## src/rtl/noc_input_port.sv

```systemverilog
// -----------------------------------------------------------------------------
// noc_input_port
//
// Per-port input stage of the NoC router. Incoming flits are buffered in a
// small FIFO. The destination of the head flit at the FIFO front goes to the
// YX route processor, and the direction it returns is latched. That output is
// then requested from the switch allocator. After the grant, the packet's
// flits are streamed to the crossbar up to and including the tail, and the
// request is released.
//
// Ports:
//   clk_i            - clock, rising edge
//   rst_n_i          - asynchronous active-low reset
//   in_flit_i        - flit from the upstream link
//   in_valid_i       - in_flit_i is valid
//   in_ready_o       - FIFO can accept a flit (count < DEPTH)
//   yx_addr_header_o - destination bits [7:0] of the FIFO front (0 when empty)
//   yx_dir_i         - direction from the route processor (0..4 valid)
//   req_o            - one-hot allocator request, [0]N [1]S [2]W [3]E [4]L
//   gnt_i            - allocator grant, held while req_o is asserted
//   out_flit_o       - FIFO front entry to the crossbar
//   out_valid_o      - out_flit_o is valid
//   out_ready_i      - crossbar accepts the flit
//   err_o            - sticky protocol error, cleared only by reset
//
// Flit type field [FLIT_W-1:FLIT_W-2]: 01 head, 00 body, 10 tail, 11 single.
// Bit 0 of the type marks a head and bit 1 marks a tail.
// -----------------------------------------------------------------------------
module noc_input_port #(
    parameter int DEPTH  = 4,
    parameter int FLIT_W = 34
) (
    input  logic              clk_i,
    input  logic              rst_n_i,
    input  logic [FLIT_W-1:0] in_flit_i,
    input  logic              in_valid_i,
    output logic              in_ready_o,
    output logic [7:0]        yx_addr_header_o,
    input  logic [2:0]        yx_dir_i,
    output logic [4:0]        req_o,
    input  logic              gnt_i,
    output logic [FLIT_W-1:0] out_flit_o,
    output logic              out_valid_o,
    input  logic              out_ready_i,
    output logic              err_o
);

    localparam int         AW          = $clog2(DEPTH);
    localparam logic [AW:0] DEPTH_C    = (AW + 1)'(DEPTH);
    localparam logic [1:0] TYPE_HEAD   = 2'b01;
    localparam logic [1:0] TYPE_TAIL   = 2'b10;
    localparam logic [1:0] TYPE_SINGLE = 2'b11;

    typedef enum logic [1:0] {
        S_IDLE,
        S_REQ,
        S_ACTIVE,
        S_DROP
    } state_t;

    // FIFO storage and bookkeeping
    logic [FLIT_W-1:0] r_mem [DEPTH];
    logic [AW-1:0]     r_wr_ptr;
    logic [AW-1:0]     r_rd_ptr;
    logic [AW:0]       r_count;

    // Control state
    state_t            r_state;
    state_t            w_state_nxt;
    logic [2:0]        r_dir;
    logic [2:0]        w_dir_nxt;
    logic              r_err;
    logic              w_err_nxt;
    // Set once the current packet has forwarded its first flit. This tells
    // the packet's own head apart from a stray head that arrives mid-packet.
    logic              r_mid;
    logic              w_mid_nxt;

    logic              w_push;
    logic              w_pop;
    logic              w_empty;
    logic [FLIT_W-1:0] w_front;
    logic [1:0]        w_front_type;
    logic              w_dir_valid;

    assign w_empty          = (r_count == '0);
    assign w_front          = r_mem[r_rd_ptr];
    assign w_front_type     = w_front[FLIT_W-1 -: 2];
    assign w_dir_valid      = (yx_dir_i <= 3'd4);

    // Ready depends only on the registered count: a full FIFO does not
    // accept a flit even in a cycle where it pops one.
    assign in_ready_o       = (r_count < DEPTH_C);
    assign w_push           = in_valid_i & in_ready_o;

    assign out_flit_o       = w_front;
    assign yx_addr_header_o = w_empty ? 8'h00 : w_front[7:0];
    assign err_o            = r_err;

    // -------------------------------------------------------------------------
    // Next-state and output logic
    // -------------------------------------------------------------------------
    always_comb begin
        // NOTE: every signal driven here gets a default first, so no latch is inferred.
        w_state_nxt = r_state;
        w_dir_nxt   = r_dir;
        w_err_nxt   = r_err;
        w_mid_nxt   = r_mid;
        w_pop       = 1'b0;
        out_valid_o = 1'b0;
        req_o       = '0;

        case (r_state)
            S_IDLE: begin
                if (!w_empty) begin
                    if (w_front_type[0]) begin
                        // Head or single at the front. The route processor
                        // answers combinationally in this same cycle.
                        w_dir_nxt = yx_dir_i;
                        if (w_dir_valid) begin
                            w_state_nxt = S_REQ;
                        end else begin
                            w_err_nxt = 1'b1;
                            if (w_front_type == TYPE_SINGLE) begin
                                w_pop = 1'b1;
                            end else begin
                                w_state_nxt = S_DROP;
                            end
                        end
                    end else begin
                        // Body or tail with no head before it: discard.
                        w_pop     = 1'b1;
                        w_err_nxt = 1'b1;
                    end
                end
            end

            S_REQ: begin
                req_o = 5'b00001 << r_dir;
                if (gnt_i) begin
                    w_state_nxt = S_ACTIVE;
                    w_mid_nxt   = 1'b0;
                end
            end

            S_ACTIVE: begin
                req_o       = 5'b00001 << r_dir;
                out_valid_o = gnt_i & ~w_empty;
                w_pop       = out_valid_o & out_ready_i;
                if (!gnt_i) begin
                    w_err_nxt = 1'b1;
                end
                if (w_pop) begin
                    w_mid_nxt = 1'b1;
                    if (w_front_type == TYPE_HEAD && r_mid) begin
                        w_err_nxt = 1'b1;
                    end
                    if (w_front_type[1]) begin
                        w_state_nxt = S_IDLE;
                    end
                end
            end

            S_DROP: begin
                if (!w_empty) begin
                    w_pop = 1'b1;
                    if (w_front_type == TYPE_TAIL) begin
                        w_state_nxt = S_IDLE;
                    end
                end
            end

            default: begin
                w_state_nxt = S_IDLE;
            end
        endcase
    end

    // -------------------------------------------------------------------------
    // Control state registers
    // -------------------------------------------------------------------------
    // NOTE: sequential state is written with non-blocking assignments only.
    always_ff @(posedge clk_i or negedge rst_n_i) begin
        if (!rst_n_i) begin
            r_state <= S_IDLE;
            r_dir   <= '0;
            r_err   <= 1'b0;
            r_mid   <= 1'b0;
        end else begin
            r_state <= w_state_nxt;
            r_dir   <= w_dir_nxt;
            r_err   <= w_err_nxt;
            r_mid   <= w_mid_nxt;
        end
    end

    // -------------------------------------------------------------------------
    // FIFO
    // -------------------------------------------------------------------------
    // NOTE: the storage is reset on purpose, because out_flit_o must read zero after reset.
    always_ff @(posedge clk_i or negedge rst_n_i) begin
        if (!rst_n_i) begin
            for (int i = 0; i < DEPTH; i++) begin
                r_mem[i] <= '0;
            end
            r_wr_ptr <= '0;
            r_rd_ptr <= '0;
            r_count  <= '0;
        end else begin
            if (w_push) begin
                r_mem[r_wr_ptr] <= in_flit_i;
                r_wr_ptr        <= r_wr_ptr + 1'b1;
            end
            if (w_pop) begin
                r_rd_ptr <= r_rd_ptr + 1'b1;
            end
            case ({w_push, w_pop})
                2'b10:   r_count <= r_count + 1'b1;
                2'b01:   r_count <= r_count - 1'b1;
                default: r_count <= r_count;
            endcase
        end
    end

endmodule

```

## config.mk

```make
export PLATFORM = ihp-sg13g2
export DESIGN_NAME = noc_input_port
export DESIGN_NICKNAME = d
export VERILOG_FILES = /design/src/rtl/noc_input_port.sv
export SDC_FILE = /design/constraint.sdc
export NUM_CORES = 1
export LEC_CHECK = 0
export BUFFER_PORTS_ARGS = -buffer_cell sg13g2_buf_4
export CORE_ASPECT_RATIO = 0.8
export CORE_MARGIN = 17
export CORE_UTILIZATION = 50
export CTS_CLUSTER_SIZE = 8
export DETAILED_ROUTE_END_ITERATION = 8
export PLACE_DENSITY = 0.73
export SYNTH_ARGS = -nofsm -noshare
export SYNTH_HDL_FRONTEND = slang
export SYNTH_SLANG_ARGS = --single-unit
```

## constraint.sdc

```tcl
create_clock -name clk_i -period 2.05 [get_ports clk_i]
set_input_delay 0.205 -clock clk_i [delete_from_list [all_inputs] [get_ports clk_i]]
set_output_delay 0.205 -clock clk_i [all_outputs]
set_load 0.01 [all_outputs]
```

==> flow_summary.yaml, run 1 <==
clocking:
  clockBufferDepth: 3
  cts_root_buffer: "buf_8"
  cts_max_level: 5
  clock_sinks: 150
  cts_tree: "built"
  postCtsSetupRepairBufs: 0
  clkTransAtPathRegs_ns: 0.03
  clock_latency_ns: 0.38
  numCtsBuffers: 49
placement:
  post-place-ws_ns: 0.486
  place.gp.congestion: 0.504
  portBuffers: 91
  dpl.hpwl_um: 16600
  place_area_um2: 13900
route:
  wl_per_cell_um: 35.3
  ant_nets: 0
  first_iter_violations: 246
  drt-total-wl_um: 22600
  vias: 4297
  vias_per_cell: 6.70
  post-route-drc-count: 0
  dr.pass1.iters: 4
setup_path:
  endpoint_kind: "output pin"
  start_kind: "flop"
  critPathLaunch: "r_rd_ptr[0]"
  crit_arrival_ns: 1.65
  crit_fanout: 7
  cp.required_ns: 1.85
  crit_type: "flop to output pin"
  worstReg2RegStart: "r_count[2]"
floorplan:
  die-area_um2: 36800
  ioPinCount: 92
  dieHeight_um: 175
  tap_cells: 0
  initial_core_util_pct: 52.0
  core-area_um2: 23900
  die_w_um: 210
  row_count: 36
job:
  maxCapViolCount: 0
yosys:
  synth_cell_types: 30
  synth-seq-cells: 150
  synth_top_flop_cell: "dfrbpq_1"
  muxShareOfSynthArea_pct: 31.2
  synth_warnings: 1
  postSynthNetCount: 497
  synth_top_area_share_pct: 59.1
  post-synth-top-area-cell: "dfrbpq_1"
  synth_comb_area_leader: "multiplexers"
  yosys-top-cells-area: "dfrbpq_1 59%, mux2_1 21%, mux4_1 10%"
  synth_area_per_cell_um2: 27.3
  synth_xor_area_share_pct: 0.701
  ys_seq_area_share_pct: 59.1
  synth-simple-area-share_pct: 4.39
  syn_area_um2: 12400
  netlist_instances: 455
  synth_compound_area_share_pct: 1.69
layout:
  final_util_pct: 65.3
  nNetsFinal: 675
  stdcell_area_um2: 15600
  fill_cells: 1032
  drive_gt1_share_pct: 24.3
  n_antenna_cell: 0
  area.growth.synth_to_final_pct: 25.5
sta:
  final.period_utilization_pct: 90.6
  drv_fanout: 1
  setup_ws_ns: 0.193
  setup_viol: 0
  tightestPinTransition_ns: 0.428
  hold_viol: 0
  timing.fmax_mhz: 538
  slew_headroom_pct: 82.9
  skew_ns: 0.00773
  rsz0062_at_grt: "no"
  slew_viol_final: 0
  final.setup.tns_ns: 0
  min_period_ns: 1.86
global_routing:
  grt_max_degree: 17
  grt_use_total_pct: 8.40
  antenna_found_initial: 0
  grt_overflow_total: 0
  grt_pass1_vias: 4813
  grt_pass1_wl_um: 35000
pwr:
  p_per_area_nw_per_um2: 898
  total_power_mw: 14.0
  worst_ir_drop_vdd_v: 0.0106
  leakagePower_nw: 667
worst_hold_path:
  holdCritStartpoint: "yx_dir_i[0]"
  holdCritPathClass: "input pin to flop"
run_status:
  violations: "max-fanout violations"
  status: "finished, violations left"
==> per-layer routing <==
metal	routed length, um	track usage, %	share of wire [%]	vias to the layer above
Metal1	-	-	-	2190
Metal2	12000	20.3	53	2065
Metal3	10400	14.0	46	42
Metal4	259	0	1.1	0
Metal5	0	0	0	-
==> state kept, by name (all words and copies together), names as in the netlist <==
register	flops
err_o	1
r_count	3
r_dir	3
r_mem	136
r_mid	1
r_rd_ptr	2
r_state	2
r_wr_ptr	2
==> worst max-delay path, cell delays in order, from the launching register on <==
cell and delay [ns]:
dfrbpq_1 0.29, buf_2 0.25, buf_1 0.28, mux4_1 0.31, and2_1 0.08, buf_4 0.08
==> cell usage in the layout (no fill, tap or decap), drive strengths merged, types with 7 or more instances in the layout <==
cell,count
buf,201
dfrbpq,150
mux2,142
mux4,34
inv,19
o21ai,13
and2,11
nand2,11
nor2,10
nor3,7
dlygate4sd3,7
==> cell usage after synthesis (all sizes together), types with 4 or more instances <==
library cell and instances:
a21oi 6, and2 11, and3 5, buf 32, dfrbpq 150, inv 9, mux2 142, mux4 34
nand2 11, nor2 10, nor3 7, o21ai 13, or2 4, xnor2 4
==> timing repair <==
action                                 in CTS  in global routing
endpoints found under the hold margin       0                  9
hold buffers                                0                  7
gates resized for setup                     0                  1
setup endpoints to repair                   0                  1
==> where the power goes <==
group,internal [mW],total [mW],switching [mW]
combinational,2.63,4.17,1.54
sequential,5.93,6.49,0.565
clock,2.33,3.35,1.02
total,10.9,14.0,3.13
==> area by class of cell <==
type	instances	area (um2)	share of cell area [%]
clock buffer	49	1500	9.64
sequential	150	7350	47.1
inverter	9	49.0	0.314
timing repair buffer	159	1930	12.4
multi-input combinational	264	4720	30.2
clock inverter	10	54.4	0.349
==> metrics by stage <==
stage	hold WS, ns	std cells
after floorplan	0.277	455
after global placement	0.271	575
after detailed placement	0.276	575
after CTS	0.0119	634
after global routing	0.00108	641
final	0.0321	641
==> cell families (layout without fill, tap and decap cells) <==
logic type / Yosys count / count (layout)
flip-flops: 150 / 150
AO/OA/AOI/OAI: 22 / 22
XOR/XNOR: 6 / 6
AND/OR/NAND/NOR: 60 / 60
multiplexers: 176 / 176
buffers and inverters: 41 / 227
==> worst paths after layout <==
| check | to | slack, ns | depth (start not counted) |
|---|---|---|---|
| max in group asynchronous | r_mem[56] | 1.29 | 4 |
| setup reg to reg | r_mem[49] | 0.58 | 6 |
| hold / removal | r_dir[0] | 0.03 | 2 |
| hold reg to reg | err_o | 0.28 | 2 |
| min in group asynchronous | r_mem[23] | 0.23 | 2 |
| setup / recovery | yx_addr_header_o[3] | 0.19 | 5 |
No activity file was read; power rests on OpenSTA's default activity.
==> inputs of run 2 (changes only) <==
--- a/config.mk
+++ b/config.mk
@@ -5,6 +5,7 @@
 export SDC_FILE = /design/constraint.sdc
 export NUM_CORES = 1
 export LEC_CHECK = 0
+export ABC_CLOCK_PERIOD_IN_PS = 2050
 export BUFFER_PORTS_ARGS = -buffer_cell sg13g2_buf_4
 export CORE_ASPECT_RATIO = 0.8
 export CORE_MARGIN = 17
@@ -12,6 +13,7 @@
 export CTS_CLUSTER_SIZE = 8
 export DETAILED_ROUTE_END_ITERATION = 8
 export PLACE_DENSITY = 0.73
+export RECOVER_POWER = 50
 export SYNTH_ARGS = -nofsm -noshare
 export SYNTH_HDL_FRONTEND = slang
 export SYNTH_SLANG_ARGS = --single-unit
==> run 2 against run 1 <==
The flow still finishes with violations (max-fanout violations). Clock skew is essentially flat. Clock power is essentially flat. Utilization is 0.099 points lower. Die area did not move. Flip-flop and latch count is the same. Wire length down 0.11%. Critical path depth stayed put. Global-route usage did not move. Cell count stayed put. Critical path type unchanged. Largest cell class unchanged.
==> flow_summary.yaml, run 2 (same netlist as run 1, synthesis figures left out) <==
run_status:
  status: "finished, violations left"
  violations: "max-fanout violations"
clocking:
  cts_max_level: 5
  clock_latency_ns: 0.38
  clock_sinks: 150
  cts_root_buffer: "buf_8"
  clkTransAtPathRegs_ns: 0.03
  numCtsBuffers: 49
  clockBufferDepth: 3
  cts_tree: "built"
worst_hold_path:
  holdCritStartpoint: "yx_dir_i[0]"
  holdCritPathClass: "input pin to flop"
floorplan:
  ioPinCount: 92
  initial_core_util_pct: 52.0
  dieHeight_um: 175
  tap_cells: 0
  row_count: 36
  die-area_um2: 36800
  core-area_um2: 23900
  die_w_um: 210
setup_path:
  crit_arrival_ns: 1.66
  crit_type: "flop to output pin"
  start_kind: "flop"
  worstReg2RegStart: "r_count[2]"
  endpoint_kind: "output pin"
  path_cells: "buf_2 -> buf_1 -> mux4_1 -> and2_1 -> buf_4"
  critPathLaunch: "r_rd_ptr[0]"
  slowest_delay_ns: 0.31
  crit_fanout: 7
  cp.required_ns: 1.85
  cp_slowest_cell: "mux4_1"
route:
  post-route-drc-count: 0
  dr.pass1.iters: 4
  vias: 4269
  drt-total-wl_um: 22600
  wl_metal2_um: 12000
  ant_nets: 0
  first_iter_violations: 243
  wl_metal3_um: 10500
  vias_per_cell: 6.66
  wl_per_cell_um: 35.3
  dr_wl_metal4_um: 166
sta:
  setup_viol: 0
  whs_ns: 0.0315
  slew_headroom_pct: 82.5
  min_period_ns: 1.86
  hold_viol: 0
  final.setup.tns_ns: 0
  timing.fmax_mhz: 538
  drv_fanout: 1
  skew_ns: 0.00728
  final.period_utilization_pct: 90.7
  rsz0062_at_grt: "no"
  slew_viol_final: 0
  tightestPinTransition_ns: 0.440
layout:
  area.growth.synth_to_final_pct: 25.4
  reg_top3: "r_mem (136), r_count (3), r_dir (3)"
  top_register: "r_mem"
  largest_register_ffs: 136
  final_util_pct: 65.2
  final_cell_mix: "150 x dfrbpq_1, 142 x mux2_1, 91 x buf_4, 53 x buf_1"
  multi_input_area_um2: 4710
  layout_commonest_cell: "dfrbpq_1"
  drive_gt1_share_pct: 23.2
  fin_cells: 641
  nNetsFinal: 675
  fill_cells: 1038
  n_antenna_cell: 0
  regArea_um2: 7350
pwr:
  leakagePower_nw: 667
  p_per_area_nw_per_um2: 899
  worst_ir_drop_vdd_v: 0.0115
global_routing:
  grt_max_degree: 17
  grt_use_total_pct: 8.40
  grt_pass1_wl_um: 35000
  grt_pass1_vias: 4813
  grt_overflow_total: 0
  antenna_found_initial: 0
placement:
  portBuffers: 91
  dpl.hpwl_um: 16600
  dp_cells: 575
  place.gp.congestion: 0.504
job:
  maxCapViolCount: 0
[run 2: changes by cell type in the layout (fill, tap and decap cells not counted)]
| cell | previous run | this run |
|---|---|---|
| buf_4 | 94 | 91 |
| nor2b_1 | 2 | 3 |
| buf_2 | 9 | 6 |
| buf_1 | 48 | 53 |
| nor2b_2 | 1 | 0 |
| dlygate4sd2_1 | 0 | 1 |
[run 2: path summary, 6_finish.rpt]
check	to	slack [ns]	depth (start not counted)
min reg2reg	err_o	0.27	2
max reg2reg	r_mem[49]	0.47	6
min in group asynchronous	r_mem[23]	0.33	2
max in group asynchronous	r_mem[56]	1.20	4
max	yx_addr_header_o[3]	0.19	5
min	r_dir[0]	0.03	2
[run 2: critical path, delay by kind of cell, from the launching register on]
family | cells | cell delay, ns
AND/OR/NAND/NOR | 1 | 0.08
buffers and inverters | 3 | 0.61
multiplexers | 1 | 0.31
flip-flops | 1 | 0.29
[run 2: per-stage QoR]
stage / setup slack [ns] / area, um2 / total power [mW]
after detailed placement: 0.486 / 13900 / 10.7
after global placement: 0.521 / 13900 / 10.6
after global routing: 0.107 / 15600 / 14.6
final: 0.190 / 15600 / 14.0
after floorplan: 0.811 / 12400 / 9.00
after CTS: 0.0787 / 15500 / 14.1
[run 2: per-layer routing]
| layer | up-vias | global-route usage [%] | share of wire (%) |
|---|---|---|---|
| Metal2 | 2051 | 20.3 | 53 |
| Metal3 | 29 | 14.0 | 46 |
| Metal1 | 2189 | - | - |
| Metal5 | - | 0 | 0 |
| Metal4 | 0 | 0 | 0.73 |
[run 2: timing repair]
item / CTS / global route
hold buffers: 0 / 7
gates resized for setup: 0 / 1
hold endpoints to repair: 0 / 9
setup endpoints to repair: 0 / 1
setup buffers: 0 / 0
[run 2: cell type report]
type                       instances  area share (%)
multi-input combinational        264            30.2
clock buffer                      49            9.65
sequential                       150            47.2
clock inverter                    10           0.349
inverter                           9           0.314
timing repair buffer             159            12.3
[run 2: power breakdown]
| part | total (mW) | switching (mW) | internal [mW] |
|---|---|---|---|
| registers | 6.49 | 0.564 | 5.93 |
| clock network | 3.35 | 1.02 | 2.33 |
| logic | 4.16 | 1.54 | 2.62 |
==> inputs of run 3 (changes only) <==
--- a/config.mk
+++ b/config.mk
@@ -5,14 +5,14 @@
 export SDC_FILE = /design/constraint.sdc
 export NUM_CORES = 1
 export LEC_CHECK = 0
-export ABC_CLOCK_PERIOD_IN_PS = 2050
+export ABC_CLOCK_PERIOD_IN_PS = 1500
 export BUFFER_PORTS_ARGS = -buffer_cell sg13g2_buf_4
 export CORE_ASPECT_RATIO = 0.8
 export CORE_MARGIN = 17
 export CORE_UTILIZATION = 50
 export CTS_CLUSTER_SIZE = 8
 export DETAILED_ROUTE_END_ITERATION = 8
-export PLACE_DENSITY = 0.73
+export PLACE_DENSITY = 0.75
 export RECOVER_POWER = 50
 export SYNTH_ARGS = -nofsm -noshare
 export SYNTH_HDL_FRONTEND = slang
==> constraint.sdc (replaced) <==
create_clock -name clk_i -period 1.5 [get_ports clk_i]
set_input_delay 0.15 -clock clk_i [delete_from_list [all_inputs] [get_ports clk_i]]
set_output_delay 0.15 -clock clk_i [all_outputs]
set_load 0.01 [all_outputs]
==> run 3 against run 2 <==
The flow still finishes with violations (max-fanout violations). Register-to-register slack got worse by 0.33 ns. Cell count up 5.9%. Non-clock buffer count increased by 38. First-iteration DRC count up 17%. Count of clock-buffer cells in the layout stayed put. Die area unchanged. Clock skew down 0.0013 ns. Flip-flop and latch count did not move. Sequential power increased by 36%. Power grew 38%. Critical path depth shrank 1. Critical endpoint is now out_flit_o[19]. Largest power group unchanged.
==> flow_summary.yaml, run 3 (same netlist as run 1, synthesis figures left out) <==
setup_path:
  rr_worst_depth: 6
  crit_arrival_ns: 1.26
  endpoint_kind: "output pin"
  start_kind: "flop"
  crit_type: "flop to output pin"
  crit_fanout: 8
  cp.required_ns: 1.35
run_status:
  violations: "max-fanout violations"
  status: "finished, violations left"
clocking:
  clockBufferDepth: 3
  cts_tree: "built"
  cts_max_level: 5
  numCtsBuffers: 49
  postCtsSetupRepairBufs: 0
  clock_sinks: 150
  cts_root_buffer: "buf_8"
  clkTransAtPathRegs_ns: 0.03
  clock_latency_ns: 0.37
layout:
  reg_top3: "r_mem (136), r_count (3), r_dir (3)"
  drive_gt1_share_pct: 25.2
  top_register: "r_mem"
  nNetsFinal: 713
  final_cell_mix: "149 x dfrbpq_1, 142 x mux2_1, 99 x buf_4, 42 x buf_1"
  area.growth.synth_to_final_pct: 31.1
  layout_commonest_cell: "dfrbpq_1"
  n_antenna_cell: 0
  fill_cells: 953
  largest_register_ffs: 136
sta:
  tightestPinTransition_ns: 0.234
  slew_headroom_pct: 90.7
  min_period_ns: 1.41
  skew_ns: 0.00597
  timing.fmax_mhz: 711
  final.setup.tns_ns: 0
  final.period_utilization_pct: 93.8
  setup_ws_ns: 0.0933
  slew_viol_final: 0
  whs_ns: 0.0604
  drv_fanout: 1
  rsz0062_at_grt: "no"
  hold_viol: 0
  setup_viol: 0
floorplan:
  tap_cells: 0
  die-area_um2: 36800
  ioPinCount: 92
  die_w_um: 210
  initial_core_util_pct: 52.0
  core-area_um2: 23900
  row_count: 36
  dieHeight_um: 175
pwr:
  total_power_mw: 19.3
  p_per_area_nw_per_um2: 1180
  worst_ir_drop_vdd_v: 0.0124
  leakagePower_nw: 647
placement:
  place.gp.congestion: 0.499
  dpl.hpwl_um: 16100
  post-place-ws_ns: 0.122
  portBuffers: 91
global_routing:
  grt_overflow_total: 0
  antenna_found_initial: 0
  grt_pass1_vias: 5046
  grt_max_degree: 17
  grt_use_total_pct: 8.34
  grt_pass1_wl_um: 35600
job:
  maxCapViolCount: 0
route:
  vias: 4441
  vias_per_cell: 6.54
  wl_per_cell_um: 33.3
  dr.pass1.iters: 4
  ant_nets: 0
  first_iter_violations: 285
  drt-total-wl_um: 22600
  post-route-drc-count: 0
worst_hold_path:
  holdCritPathClass: "input pin to flop"
  min_path_cells: 4
run 3: cell types whose count changed in the layout (fill, tap and decap cells not counted):
cell,before,now
dfrbpq_1,150,149
buf_8,34,38
nor2b_1,3,1
dlygate4sd3_1,7,38
buf_4,91,99
buf_1,53,42
buf_2,6,12
dfrbpq_2,0,1
nor3_1,7,6
nor2b_2,0,2
nor3_2,0,1
run 3: final cells by class:
class                           count  area (um2)  share of cell area, %
Multi-Input combinational cell    264        4730                   29.0
Sequential cell                   150        7350                   45.1
Clock buffer                       49        1500                   9.23
Inverter                            9        49.0                  0.301
Timing Repair Buffer              197        2600                   16.0
Clock inverter                     10        54.4                  0.334
run 3: what timing repair did:
item,in CTS,in global routing
hold buffers,38,0
endpoints found under the setup margin,31,10
gates resized for setup,16,7
hold endpoints to repair,139,0
run 3: stage by stage:
| stage | instance area (um2) | utilization [%] | instances |
|---|---|---|---|
| after floorplan | 12400 | - | 455 |
| after global placement | 14000 | 58.7 | 582 |
| after detailed placement | 14000 | 58.7 | 582 |
| after CTS | 16300 | 68.2 | 679 |
| after global routing | 16300 | 68.1 | 679 |
| final | 16300 | 68.1 | 679 |
run 3: final timing paths:
| check | slack, ns | startpoint | endpoint |
|---|---|---|---|
| setup / recovery | 0.09 | r_rd_ptr[1] | out_flit_o[19] |
| hold / removal | 0.06 | gnt_i | r_mid |
| setup reg to reg | 0.14 | r_count[2] | r_mem[19] |
| hold reg to reg | 0.28 | err_o | err_o |
| max in group asynchronous | 0.30 | rst_n_i | r_mem[29] |
| min in group asynchronous | 0.51 | rst_n_i | r_mem[129] |
run 3: critical path: stages (launching register included):
cell      delay [ns]
dfrbpq_1        0.22
buf_2           0.20
buf_4           0.19
mux4_1          0.18
buf_4           0.10
run 3: routing by layer:
| metal | GRT usage [%] | wire, um | part of all wire [%] | up-vias |
|---|---|---|---|---|
| Metal1 | - | - | - | 2269 |
| Metal2 | 20.6 | 12100 | 54 | 2117 |
| Metal3 | 13.6 | 10200 | 45 | 50 |
| Metal4 | 0 | 267 | 1.2 | 5 |
| Metal5 | 0 | 15 | 0.066 | - |
run 3: where the power goes:
| group | switching [mW] | internal [mW] |
|---|---|---|
| Sequential | 0.733 | 8.10 |
| Clock | 1.39 | 3.18 |
| Combinational | 2.14 | 3.76 |
| Total | 4.26 | 15.0 |
